### config.mk
export PLATFORM = asap7
export DESIGN_NAME = pipe_sel_mux_flat
export DESIGN_NICKNAME = d
export VERILOG_FILES = /design/src/rtl/pipe_sel_mux_if.sv /design/src/rtl/pipe_sel_mux.sv /design/src/flat_wrapper.sv
export SDC_FILE = /design/constraint.sdc
export NUM_CORES = 1
export LEC_CHECK = 0
export ABC_AREA = 1
export BUFFER_PORTS_ARGS = -buffer_cell BUFx4_ASAP7_75t_R
export CAP_MARGIN = 5
export CORE_MARGIN = 0.5
export CORE_UTILIZATION = 35
export CORNER = WC
export CTS_BUF_LIST = BUFx8_ASAP7_75t_R
export CTS_CLUSTER_SIZE = 14
export DETAILED_ROUTE_END_ITERATION = 8
export GPL_TIMING_DRIVEN = 1
export HOLD_SLACK_MARGIN = 10.0
export SETUP_SLACK_MARGIN = 20.0
export SLEW_MARGIN = 5
export SYNTH_ARGS = -nofsm -noshare
export SYNTH_HDL_FRONTEND = slang
export SYNTH_SLANG_ARGS = --single-unit
### constraint.sdc
# times in ps, capacitances in fF
create_clock -name clk -period 500 [get_ports clk]
set_input_delay 25 -clock clk [delete_from_list [all_inputs] [get_ports clk]]
set_output_delay 25 -clock clk [all_outputs]
set_load 5 [all_outputs]
### src/rtl/pipe_sel_mux_if.sv
// Operand-select stage bus: source operands and controls in, registered stage outputs back.
interface pipe_sel_mux_if #(
    parameter int DATA_W  = 32,
    parameter int NUM_SRC = 4
);
    logic [NUM_SRC*DATA_W-1:0] in_data;
    logic [NUM_SRC-1:0]        in_sel;
    logic                      in_valid;
    logic                      stall;
    logic                      flush;
    logic [DATA_W-1:0]         out_data;
    logic [2:0]                out_src;
    logic                      out_valid;
    logic                      out_nosel;
    logic                      err_multi;

    modport master (
        output in_data, in_sel, in_valid, stall, flush,
        input  out_data, out_src, out_valid, out_nosel, err_multi
    );

    modport slave (
        input  in_data, in_sel, in_valid, stall, flush,
        output out_data, out_src, out_valid, out_nosel, err_multi
    );
endinterface

### src/rtl/pipe_sel_mux.sv
// N-way priority operand selector with a stall/flush stage register at the ID/EX boundary.
// Define PIPE_SEL_MUX_ONEHOT_CHK_EN to build the sticky multi-select checker (err_multi).
module pipe_sel_mux #(
    parameter int                 DATA_W  = 32,
    parameter int                 NUM_SRC = 4,
    parameter logic [DATA_W-1:0]  RST_VAL = '0
) (
    input  logic          clk,
    input  logic          rst_n,
    pipe_sel_mux_if.slave bus
);
    logic [DATA_W-1:0] sel_data;
    logic [2:0]        sel_idx;
    logic              sel_none;

    logic [DATA_W-1:0] data_d,  data_q;
    logic [2:0]        src_d,   src_q;
    logic              valid_d, valid_q;
    logic              nosel_d, nosel_q;
    logic              load;

    // Walk from the top index down so the lowest set bit is the last one to win.
    always_comb begin
        sel_data = bus.in_data[DATA_W-1:0];
        sel_idx  = 3'd0;
        sel_none = 1'b1;
        for (int i = NUM_SRC - 1; i >= 0; i--) begin
            if (bus.in_sel[i]) begin
                sel_data = bus.in_data[i*DATA_W +: DATA_W];
                sel_idx  = 3'(i);
                sel_none = 1'b0;
            end
        end
    end

    assign load = !bus.flush && !bus.stall;

    always_comb begin
        data_d  = data_q;
        src_d   = src_q;
        valid_d = valid_q;
        nosel_d = nosel_q;
        if (bus.flush) begin
            data_d  = RST_VAL;
            src_d   = 3'd0;
            valid_d = 1'b0;
            nosel_d = 1'b0;
        end else if (!bus.stall) begin
            data_d  = sel_data;
            src_d   = sel_idx;
            valid_d = bus.in_valid;
            nosel_d = sel_none & bus.in_valid;
        end
    end

`ifdef PIPE_SEL_MUX_ONEHOT_CHK_EN
    logic err_d, err_q;
    logic multi_hot;

    assign multi_hot = ($countones(bus.in_sel) > 1);
    // Sticky until reset; flush and stall cannot clear it.
    assign err_d     = err_q | (load & bus.in_valid & multi_hot);
    assign bus.err_multi = err_q;
`else
    assign bus.err_multi = 1'b0;
`endif

    always_ff @(posedge clk or negedge rst_n) begin
        if (!rst_n) begin
            data_q  <= RST_VAL;
            src_q   <= 3'd0;
            valid_q <= 1'b0;
            nosel_q <= 1'b0;
`ifdef PIPE_SEL_MUX_ONEHOT_CHK_EN
            err_q   <= 1'b0;
`endif
        end else begin
            data_q  <= data_d;
            src_q   <= src_d;
            valid_q <= valid_d;
            nosel_q <= nosel_d;
`ifdef PIPE_SEL_MUX_ONEHOT_CHK_EN
            err_q   <= err_d;
`endif
        end
    end

    assign bus.out_data  = data_q;
    assign bus.out_src   = src_q;
    assign bus.out_valid = valid_q;
    assign bus.out_nosel = nosel_q;

endmodule

### src/flat_wrapper.sv
// flat-port wrapper written by rule: the top's interface ports become plain ports
module pipe_sel_mux_flat 
#(
    parameter int                 DATA_W  = 32,
    parameter int                 NUM_SRC = 4,
    parameter logic [DATA_W-1:0]  RST_VAL = '0
)
  (clk, rst_n, bus_in_data, bus_in_sel, bus_in_valid, bus_stall, bus_flush, bus_out_data, bus_out_src, bus_out_valid, bus_out_nosel, bus_err_multi);
  pipe_sel_mux_if #(.DATA_W(DATA_W), .NUM_SRC(NUM_SRC)) bus_i ();
  input  logic clk;
  input  logic rst_n;
  input wire logic [$bits(bus_i.in_data)-1:0] bus_in_data;
  input wire logic [$bits(bus_i.in_sel)-1:0] bus_in_sel;
  input wire logic [$bits(bus_i.in_valid)-1:0] bus_in_valid;
  input wire logic [$bits(bus_i.stall)-1:0] bus_stall;
  input wire logic [$bits(bus_i.flush)-1:0] bus_flush;
  output wire logic [$bits(bus_i.out_data)-1:0] bus_out_data;
  output wire logic [$bits(bus_i.out_src)-1:0] bus_out_src;
  output wire logic [$bits(bus_i.out_valid)-1:0] bus_out_valid;
  output wire logic [$bits(bus_i.out_nosel)-1:0] bus_out_nosel;
  output wire logic [$bits(bus_i.err_multi)-1:0] bus_err_multi;
  assign bus_i.in_data = bus_in_data;
  assign bus_i.in_sel = bus_in_sel;
  assign bus_i.in_valid = bus_in_valid;
  assign bus_i.stall = bus_stall;
  assign bus_i.flush = bus_flush;
  assign bus_out_data = bus_i.out_data;
  assign bus_out_src = bus_i.out_src;
  assign bus_out_valid = bus_i.out_valid;
  assign bus_out_nosel = bus_i.out_nosel;
  assign bus_err_multi = bus_i.err_multi;
  pipe_sel_mux #(.DATA_W(DATA_W), .NUM_SRC(NUM_SRC), .RST_VAL(RST_VAL)) u_core (.clk(clk), .rst_n(rst_n), .bus(bus_i));
endmodule
==> results.toml, run 1 <==
[status]
run_status = "finished clean"

[synth]
synthAdderAreaFrac = 0
netlist_top_cells_count = "AOI21x1 (96), INVx1 (72), OAI21x1 (66)"
synth-seq-cells = 36
synth_comb_area_leader = "compound AO/OA/AOI/OAI gates"
seq_area_frac_synth = 0.265
yosysTopAreaCellShare = 0.265
synth_warnings = 1
async_flop_share = 1.00
synth.avg_cell_area_um2 = 0.123
yosysUniqueCellTypes = 24
yosysMostFrequentCell = "AOI21x1"
synthXorXnorAreaFrac = 0
syn_area_um2 = 51.4
synth_compound_area_frac = 0.377
yosys.area_share.simple = 0.223
synth_area_leaders = "DFFASRHQNx1 (27%), AOI21x1 (22%), OAI21x1 (15%)"
synth-main-ff-cell = "DFFASRHQNx1"
yosys.area.top_type = "DFFASRHQNx1"
synthCells = 417

[sta]
fin_crit_ps = 342
period_share = 0.684
finalHoldViolations = 0
fin_setup_tns_ps = 0
setup_viol = 0
final.setup.worst_slack_ps = 158
grt_setup_unrepaired = "false"
timing.fmax_mhz = 2920
drv_slew = 0
worst_pin_slew_ps = 238
maxSlewHeadroom = 0.255
clock_skew_ps = 0

[worst_setup_path]
worstPathRequired_ps = 530
crit_path_top_delay_cell = "BUFx2"
critical_path_class = "input pin to register"
crit_chain = "BUFx2 > BUFx4 > INVx4 > BUFx2 > OAI21x1 > AOI21x1 > NOR2x1 > OAI21x1"
cp-start-kind = "input pin"
worstPathMaxFanout = 38
worstSetupEndpointType = "register"
critical_path_arrival_ps = 372
reg2reg_slack_ps = 309
cpPeakStageDelay_ps = 88

[route]
drt_iter0_markers = 39
wire_per_inst_um = 1.90
vias = 4297
drc_errors = 0
drtAntennaViolNets = 0
viasPerCell = 6.12
routed_wl_um = 1340
first_pass_iters = 3

[finish]
num_antenna_cells = 0
seq_area_um2 = 13.6
finish.utilization = 0.505
syn_to_final_growth_pct = 40.5
fill_cells = 823
multi_input_area_um2 = 30.8
final_net_count = 750
drive_gt1_frac = 0.331
stdcell_area_um2 = 72.3

[power_and_ir_drop]
p_per_area_mw_per_mm2 = 2800
peakVddDrop_mv = 1.20
p_leak_nw = 789

[clock_network]
htree_levels = 2
clock_path_buffers = 2
clock_sinks = 36
clk_pin_slew_worst_paths_ps = 22
clkLatencyLatePin_ps = 67
tritoncts = "done"
cts_resized = 0
cts-root-buf = "BUFx8"
cts_buffers = 5

[floorplanning]
initial_utilization = 0.360
dieArea_um2 = 172
ios = 175
coreArea_um2 = 143
std_cell_rows = 44
die_y_um = 13.1
die_w_um = 13.1

[grt]
grtUsagem4 = 0.0244
top_usage_layer = "M2"
grt_max_degree = 39
grt.m2_usage = 0.230
grt_use_m3 = 0.190
overflow = 0
groute.usage.overall = 0.0984
grt_pass1_wl_um = 2180
grt_pass1_vias = 4518

[placement]
io_buffers = 172
hpwl_um = 1020
place_worst_setup_slack_ps = 122
postPlaceCellArea_um2 = 70.7
gp_congestion = 0.539

[job]
maxCapViolCount = 0

[hold_path]
min_path_type = "input pin to register"
-- worst max-delay path, delay by kind of cell --
kind / cells / cell delay (ps)
compound gates: 3 / 72
buf+inv: 4 / 223
simple gates: 1 / 20
-- logic make-up after synthesis --
| group | Yosys count |
|---|---|
| and+or+nand+nor | 103 |
| other | 2 |
| buffers and inverters | 110 |
| DFF | 36 |
| AOI/OAI and AO/OA | 166 |
-- registers in the layout (all words and copies together) (netlist names) --
signal / flops
u_core.bus.out_data: 32
u_core.bus.out_src: 2
u_core.bus.out_nosel: 1
u_core.bus.out_valid: 1
-- timing repair --
item | 4_1_cts | 5_1_grt
hold buffers | 5 | 0
setup buffers | 0 | 0
endpoints found under the hold margin | 38 | 0
-- report_power, final --
part / internal, mW / switching (mW) / total (mW) / leakage, nW
Sequential: 0.0490 / 0.00130 / 0.0504 / 72.0
Clock: 0.0326 / 0.0232 / 0.0559 / 21.2
Combinational: 0.0422 / 0.0530 / 0.0959 / 696
Total: 0.124 / 0.0775 / 0.202 / 789
-- cell usage in the layout, fill, tap and decap left out, types with 3 or more instances in the layout --
master       instances
OAI21x1             66
DFFASRHQNx1         36
BUFx2                9
NOR2x1              34
TIEHIx1             36
INVx2                3
INVx1               71
AOI21x1             96
BUFx4              172
NAND3x1             32
BUFx3                5
NAND2x1             33
BUFx8                6
-- per-layer routing --
metal,vias up,wire length [um]
M3,256,638
M4,105,96
M6,0,0
M7,-,0
M5,0,66
M2,2242,534
M1,1694,-
-- final cells by class --
class | instances | area share
multi-input cells | 269 | 0.427
repair buffers | 188 | 0.262
flip-flops and latches | 36 | 0.189
inverters | 75 | 0.0476
well taps | 88 | 0.0355
tie cells | 38 | 0.0230
clock buffers | 6 | 0.0145
clock inverters | 2 | 0.00161
-- through the flow --
stage | std cells | hold WS [ps] | power (mW)
floorplan | 453 | -3.25 | 0.110
global placement | 689 | 60.9 | 0.147
detailed placement | 689 | 61.9 | 0.147
CTS | 702 | 14.0 | 0.204
global route | 702 | 13.8 | 0.211
finish | 702 | 15.9 | 0.202
-- final timing paths --
| kind | from | end | cells past startpoint |
|---|---|---|---|
| max | bus_in_sel[0] | u_core.bus.out_data[14]$_DFFE_PN0P_ | 8 |
| min | bus_stall | u_core.bus.out_src[0]$_DFFE_PN0P_ | 3 |
| max reg2reg | u_core.bus.out_data[9]$_DFFE_PN0P_ | u_core.bus.out_data[9]$_DFFE_PN0P_ | 3 |
| min reg2reg | u_core.bus.out_src[0]$_DFFE_PN0P_ | u_core.bus.out_src[0]$_DFFE_PN0P_ | 1 |
| max in group asynchronous | rst_n | u_core.bus.out_data[15]$_DFFE_PN0P_ | 4 |
| min in group asynchronous | rst_n | u_core.bus.out_data[17]$_DFFE_PN0P_ | 3 |
Power figures use the tool's default switching activity.
==> run 2: changes to the inputs <==
- ABC_AREA: 1 -> 0
- PLACE_DENSITY: unset -> 0.67
- clock period: 500 -> 320 ps (I/O delays scaled with it)
==> run 2 against run 1 <==
  * Hold slack worse by 0.83 ps
  * Clock power rose by 57%
  * Register-to-register slack worse by 200 ps
  * Synthesized area shrank 32%
  * Clock skew stayed put
  * Total power increased by 41%
  * Combinational power up 21%
  * Core utilization up 8.2 points
  * Critical endpoint is now bus_out_src[1]
  * Largest cell class is now buffers
==> results.toml, run 2 <==
[route]
first_pass_iters = 4
drt_iter0_markers = 107
drc_errors = 0
drtAntennaViolNets = 0
wire_per_inst_um = 1.96
vias = 3715
routed_wl_um = 1090
viasPerCell = 6.65

[sta]
setup_viol = 0
worst_pin_slew_ps = 248
grt_setup_unrepaired = "false"
fin_crit_ps = 244
drv_slew = 0
clock_skew_ps = 0
period_share = 0.763
holdWs_ps = 15.1
timing.fmax_mhz = 4100
finalHoldViolations = 0
fin_setup_tns_ps = 0
maxSlewHeadroom = 0.224

[placement]
hpwl_um = 771
gp_congestion = 0.547
io_buffers = 172

[worst_setup_path]
startpoint = "u_core.bus.out_src[1]$_DFFE_PN0P_"
critical_path_arrival_ps = 228
critical_path_class = "register to primary output"
reg2reg_from = "u_core.bus.out_valid$_DFFE_PN0P_"
crit_chain = "INVx1 > BUFx4"
worstPathMaxFanout = 2
r2r-end = "u_core.bus.out_valid$_DFFE_PN0P_"
cpPeakStageDelay_ps = 96
reg2reg_slack_ps = 105
cp-start-kind = "register"
worstSetupEndpointType = "primary output"
worstPathRequired_ps = 304
r2r_cells = 4
crit_path_top_delay_cell = "DFFASRHQNx1"

[grt]
grt_pass1_wl_um = 1730
grt_pass1_vias = 3834
grt_max_degree = 38
groute.usage.overall = 0.110
overflow = 0

[job]
maxCapViolCount = 0

[synth]
yosysMostFrequentCell = "AO221x1"
seq_area_frac_synth = 0.388
yosys.area.top_type = "DFFASRHQNx1"
netlist_top_cells_count = "AO221x1 (64), INVx1 (39), DFFASRHQNx1 (36)"
syn_area_um2 = 35.2
async_flop_share = 1.00
yosysTopAreaCellShare = 0.388
yosysUniqueCellTypes = 19
synth-main-ff-cell = "DFFASRHQNx1"
synthCells = 253
synth_area_leaders = "DFFASRHQNx1 (39%), AO221x1 (27%), OA21x2 (9.9%)"
synth-seq-cells = 36
synth_warnings = 1
synth.avg_cell_area_um2 = 0.139

[finish]
final_net_count = 621
largest_reg_flops = 32
syn_to_final_growth_pct = 66.5
layout_common_cells = "BUFx4 (172), AO221x1 (64), BUFx2 (42)"
num_antenna_cells = 0
drive_gt1_frac = 0.557
fill_cells = 584
final_common_cell = "BUFx4"

[hold_path]
hp-start = "bus_in_sel[3]"
worstHoldEndpoint = "u_core.bus.out_nosel$_DFFE_PN0P_"
worstHoldPathCells = 3
min_path_type = "input pin to register"

[clock_network]
htree_levels = 2
clock_path_buffers = 2
tritoncts = "done"
cts-root-buf = "BUFx8"
cts_buffers = 5
clk_pin_slew_worst_paths_ps = 23
clkLatencyLatePin_ps = 66
clock_sinks = 36
post-cts-setup-buffers = 0
cts_resized = 0

[power_and_ir_drop]
peakVddDrop_mv = 2.13
p_per_area_mw_per_mm2 = 4850
p_leak_nw = 696

[floorplanning]
coreArea_um2 = 99.8
ios = 175
die_w_um = 11.0
die_y_um = 11.0
std_cell_rows = 37
dieArea_um2 = 122
initial_utilization = 0.353

[status]
run_status = "finished clean"
## run 2: where the power goes
group / internal (mW) / switching [mW] / total (mW)
Sequential: 0.0792 / 0.00211 / 0.0814
Clock: 0.0510 / 0.0367 / 0.0877
Combinational: 0.0646 / 0.0503 / 0.116
## run 2: worst max-delay path by stage
| stage | cells after the start | to | slack (ps) |
|---|---|---|---|
| after detailed placement | 5 | u_core.bus.out_data[11]$_DFFE_PN0P_ | 36 |
| after floorplan | 4 | u_core.bus.out_valid$_DFFE_PN0P_ | 68 |
| after global placement | 5 | u_core.bus.out_data[18]$_DFFE_PN0P_ | 38 |
| final | 2 | bus_out_src[1] | 76 |
| after global routing | 2 | bus_out_data[24] | 66 |
| after CTS | 2 | bus_out_src[1] | 73 |
## run 2: cell families (layout without fill, tap and decap cells)
| group | Yosys count | in the layout | share of synthesized area |
|---|---|---|---|
| compound gates | 102 | 102 | 0.375 |
| buf+inv | 69 | 265 | 0.118 |
| flops | 36 | 36 | 0.388 |
| simple gates | 44 | 44 | 0.116 |
| other cells | 2 | 38 | 0.00248 |
## run 2: repair_timing
| item | CTS | global route |
|---|---|---|
| hold buffers | 37 | 0 |
| setup endpoints to repair | 0 | 0 |
| endpoints found under the hold margin | 70 | 0 |
## run 2: cell type report
| class | count | area [um^2] | area share |
|---|---|---|---|
| Tie cell | 38 | 1.66 | 0.0284 |
| Clock buffer | 6 | 1.05 | 0.0179 |
| Tap cell | 74 | 2.16 | 0.0368 |
| Inverter | 41 | 1.84 | 0.0313 |
| Clock inverter | 2 | 0.117 | 0.00199 |
| Timing Repair Buffer | 216 | 20.8 | 0.356 |
| Multi-Input combinational cell | 146 | 17.3 | 0.295 |
| Sequential cell | 36 | 13.6 | 0.233 |
## run 2: worst max-delay path, delay by kind of cell, from the launching register on
kind	cells	cell delay [ps]
flops	1	96
buf+inv	2	65
## run 2: per-layer routing
metal  vias up  track usage  routed length (um)
M2        1898        0.236                 375
M3         309        0.215                 507
M5           0       0.0555                  90
M7           -            0                   0
M1        1379            -                   -
M4         129       0.0352                 120
M6           0            0                   0
## run 2: through the flow
step                total power [mW]   util  area, um^2  worst slack, ps  instances
floorplan                      0.139      -        36.8             68.4        289
global placement               0.192  0.549        54.8             38.0        514
detailed placement             0.192  0.549        54.8             35.6        514
CTS                            0.287  0.587        58.6             73.5        559
global route                   0.294  0.587        58.6             66.5        559
finish                         0.285  0.587        58.6             75.9        559
==> run 3: changes to the inputs <==
- PLACE_DENSITY: 0.67 -> 0.7
- clock period: 320 -> 200 ps (I/O delays scaled with it)
==> run 3 against run 2 <==
  * The flow now finishes with violations (negative setup slack)
  * Clock power increased by 43%
  * Largest power group unchanged
  * Combinational power grew 100%
  * Hold slack worse by 1.7 ps
  * Global-route usage rose by 0.32 points
  * Critical path type unchanged
==> results.toml, run 3 (synthesis results as in run 2) <==
[worst_setup_path]
r2r_cells = 5
cpPeakStageDelay_ps = 93
critical_path_arrival_ps = 236
worstSetupEndpointType = "primary output"
cpLargestDelayFamily = "flip-flops"
crit_chain = "INVx2 > BUFx3 > BUFx6f"
startpoint = "u_core.bus.out_data[8]$_DFFE_PN0P_"
worstPathRequired_ps = 190
timing.critical_path.to = "bus_out_data[8]"
crit_path_top_delay_cell = "DFFASRHQNx1"
r2r-end = "u_core.bus.out_valid$_DFFE_PN0P_"
critPathBufInv = 3
reg2reg_slack_ps = -40
cp.depth = 3
critical_path_class = "register to primary output"
reg2reg_from = "u_core.bus.out_valid$_DFFE_PN0P_"
worstPathMaxFanout = 2
cp-start-kind = "register"

[grt]
groute.usage.overall = 0.113
overflow = 0
grt_max_degree = 37
grt_pass1_wl_um = 1770
grt_pass1_vias = 4051

[sta]
worst_pin_slew_ps = 239
grt_setup_unrepaired = "true"
drv_slew = 0
timing.fmax_mhz = 4070
maxSlewHeadroom = 0.253
fin_crit_ps = 246
finalHoldViolations = 0
period_share = 1.23
fin_setup_tns_ps = -2221
final.setup.worst_slack_ps = -45.6
clock_skew_ps = 0
setup_viol = 71

[route]
first_pass_iters = 4
drc_errors = 0
drtAntennaViolNets = 0
wire_per_inst_um = 1.81
vias = 4001
routed_wl_um = 1140
viasPerCell = 6.38
drt_iter0_markers = 132

[finish]
seq_area_um2 = 13.6
num_antenna_cells = 0
drive_gt1_frac = 0.673
syn_to_final_growth_pct = 89.9
final_common_cell = "BUFx4"
finish.utilization = 0.670
layout_common_cells = "BUFx4 (136), AO221x1 (64), BUFx3 (60)"
multi_input_area_um2 = 17.4
final_net_count = 690
largest_reg_flops = 32
stdcell_area_um2 = 66.9
fill_cells = 504

[clock_network]
clock_sinks = 36
htree_levels = 2
cts_buffers = 5
cts-root-buf = "BUFx8"
clock_path_buffers = 2
clk_pin_slew_worst_paths_ps = 22
clkLatencyLatePin_ps = 66
tritoncts = "done"

[floorplanning]
dieArea_um2 = 122
ios = 175
die_y_um = 11.0
initial_utilization = 0.353
die_w_um = 11.0
coreArea_um2 = 99.8
std_cell_rows = 37

[power_and_ir_drop]
p_leak_nw = 947
p_per_area_mw_per_mm2 = 7340
peakVddDrop_mv = 3.68

[job]
maxCapViolCount = 0

[status]
run_status = "finished, violations left"
violations = "negative setup slack"

[placement]
gp_congestion = 0.545
hpwl_um = 826
postPlaceCellArea_um2 = 58.9
io_buffers = 172

[hold_path]
min_path_type = "input pin to register"
run 3: changes by cell type in the layout (fill, tap and decap cells not counted), sizes merged:
cell,delta
BUF,+68
run 3: per-layer routing:
metal  up-vias  wire [um]  track usage
M1        1516          -            -
M2        2013        335        0.214
M3         348        579        0.248
M4         120        143       0.0435
M5           4         78       0.0460
M6           0          0            0
M7           -          0            0
run 3: worst min path at each step:
| stage | to | depth (start not counted) | startpoint |
|---|---|---|---|
| finish | u_core.bus.out_valid$_DFFE_PN0P_ | 3 | bus_in_valid |
| CTS | u_core.bus.out_valid$_DFFE_PN0P_ | 3 | bus_in_valid |
| global placement | u_core.bus.out_valid$_DFFE_PN0P_ | 1 | rst_n |
| detailed placement | u_core.bus.out_src[0]$_DFFE_PN0P_ | 1 | rst_n |
| global route | u_core.bus.out_valid$_DFFE_PN0P_ | 3 | bus_in_valid |
| floorplan | u_core.bus.out_data[0]$_DFFE_PN0P_ | 0 | rst_n |
run 3: layout make-up:
| type | count | area share |
|---|---|---|
| clock buffers | 5 | 0.0131 |
| clock inverters | 2 | 0.00153 |
| inverters | 41 | 0.0351 |
| multi-input cells | 146 | 0.260 |
| flip-flops and latches | 36 | 0.204 |
| well taps | 74 | 0.0323 |
| tie cells | 38 | 0.0249 |
| repair buffers | 285 | 0.429 |
run 3: power by group:
part           total, mW  leakage [nW]  switching, mW  internal, mW
Combinational      0.234           857         0.0907         0.142
Clock              0.125          17.6         0.0564        0.0682
Sequential         0.133          72.8        0.00609         0.127
run 3: worst register-to-register path, delay by kind of cell (launching register included):
family	cells	stage delay [ps]
buffers and inverters	2	47
AND/OR/NAND/NOR	2	53
flip-flops	1	92
AO/OA/AOI/OAI	1	21
run 3: through the flow:
step / instances / setup slack, ps / total power [mW] / hold slack, ps
floorplan: 289 / -36.0 / 0.226 / -18.2
global placement: 558 / -56.3 / 0.327 / 44.1
detailed placement: 558 / -58.8 / 0.328 / 44.5
CTS: 627 / -45.1 / 0.491 / 14.3
global route: 627 / -51.5 / 0.505 / 13.0
finish: 627 / -45.6 / 0.491 / 13.4
run 3: what timing repair did:
item                                    in CTS  in global routing
endpoints found under the setup margin      71                 72
hold buffers                                35                  0
pin swaps                                    2                  1
setup buffers                               27                  0
gates cloned                                 0                  0
gates resized for setup                    131                  1
endpoints found under the hold margin       69                  0
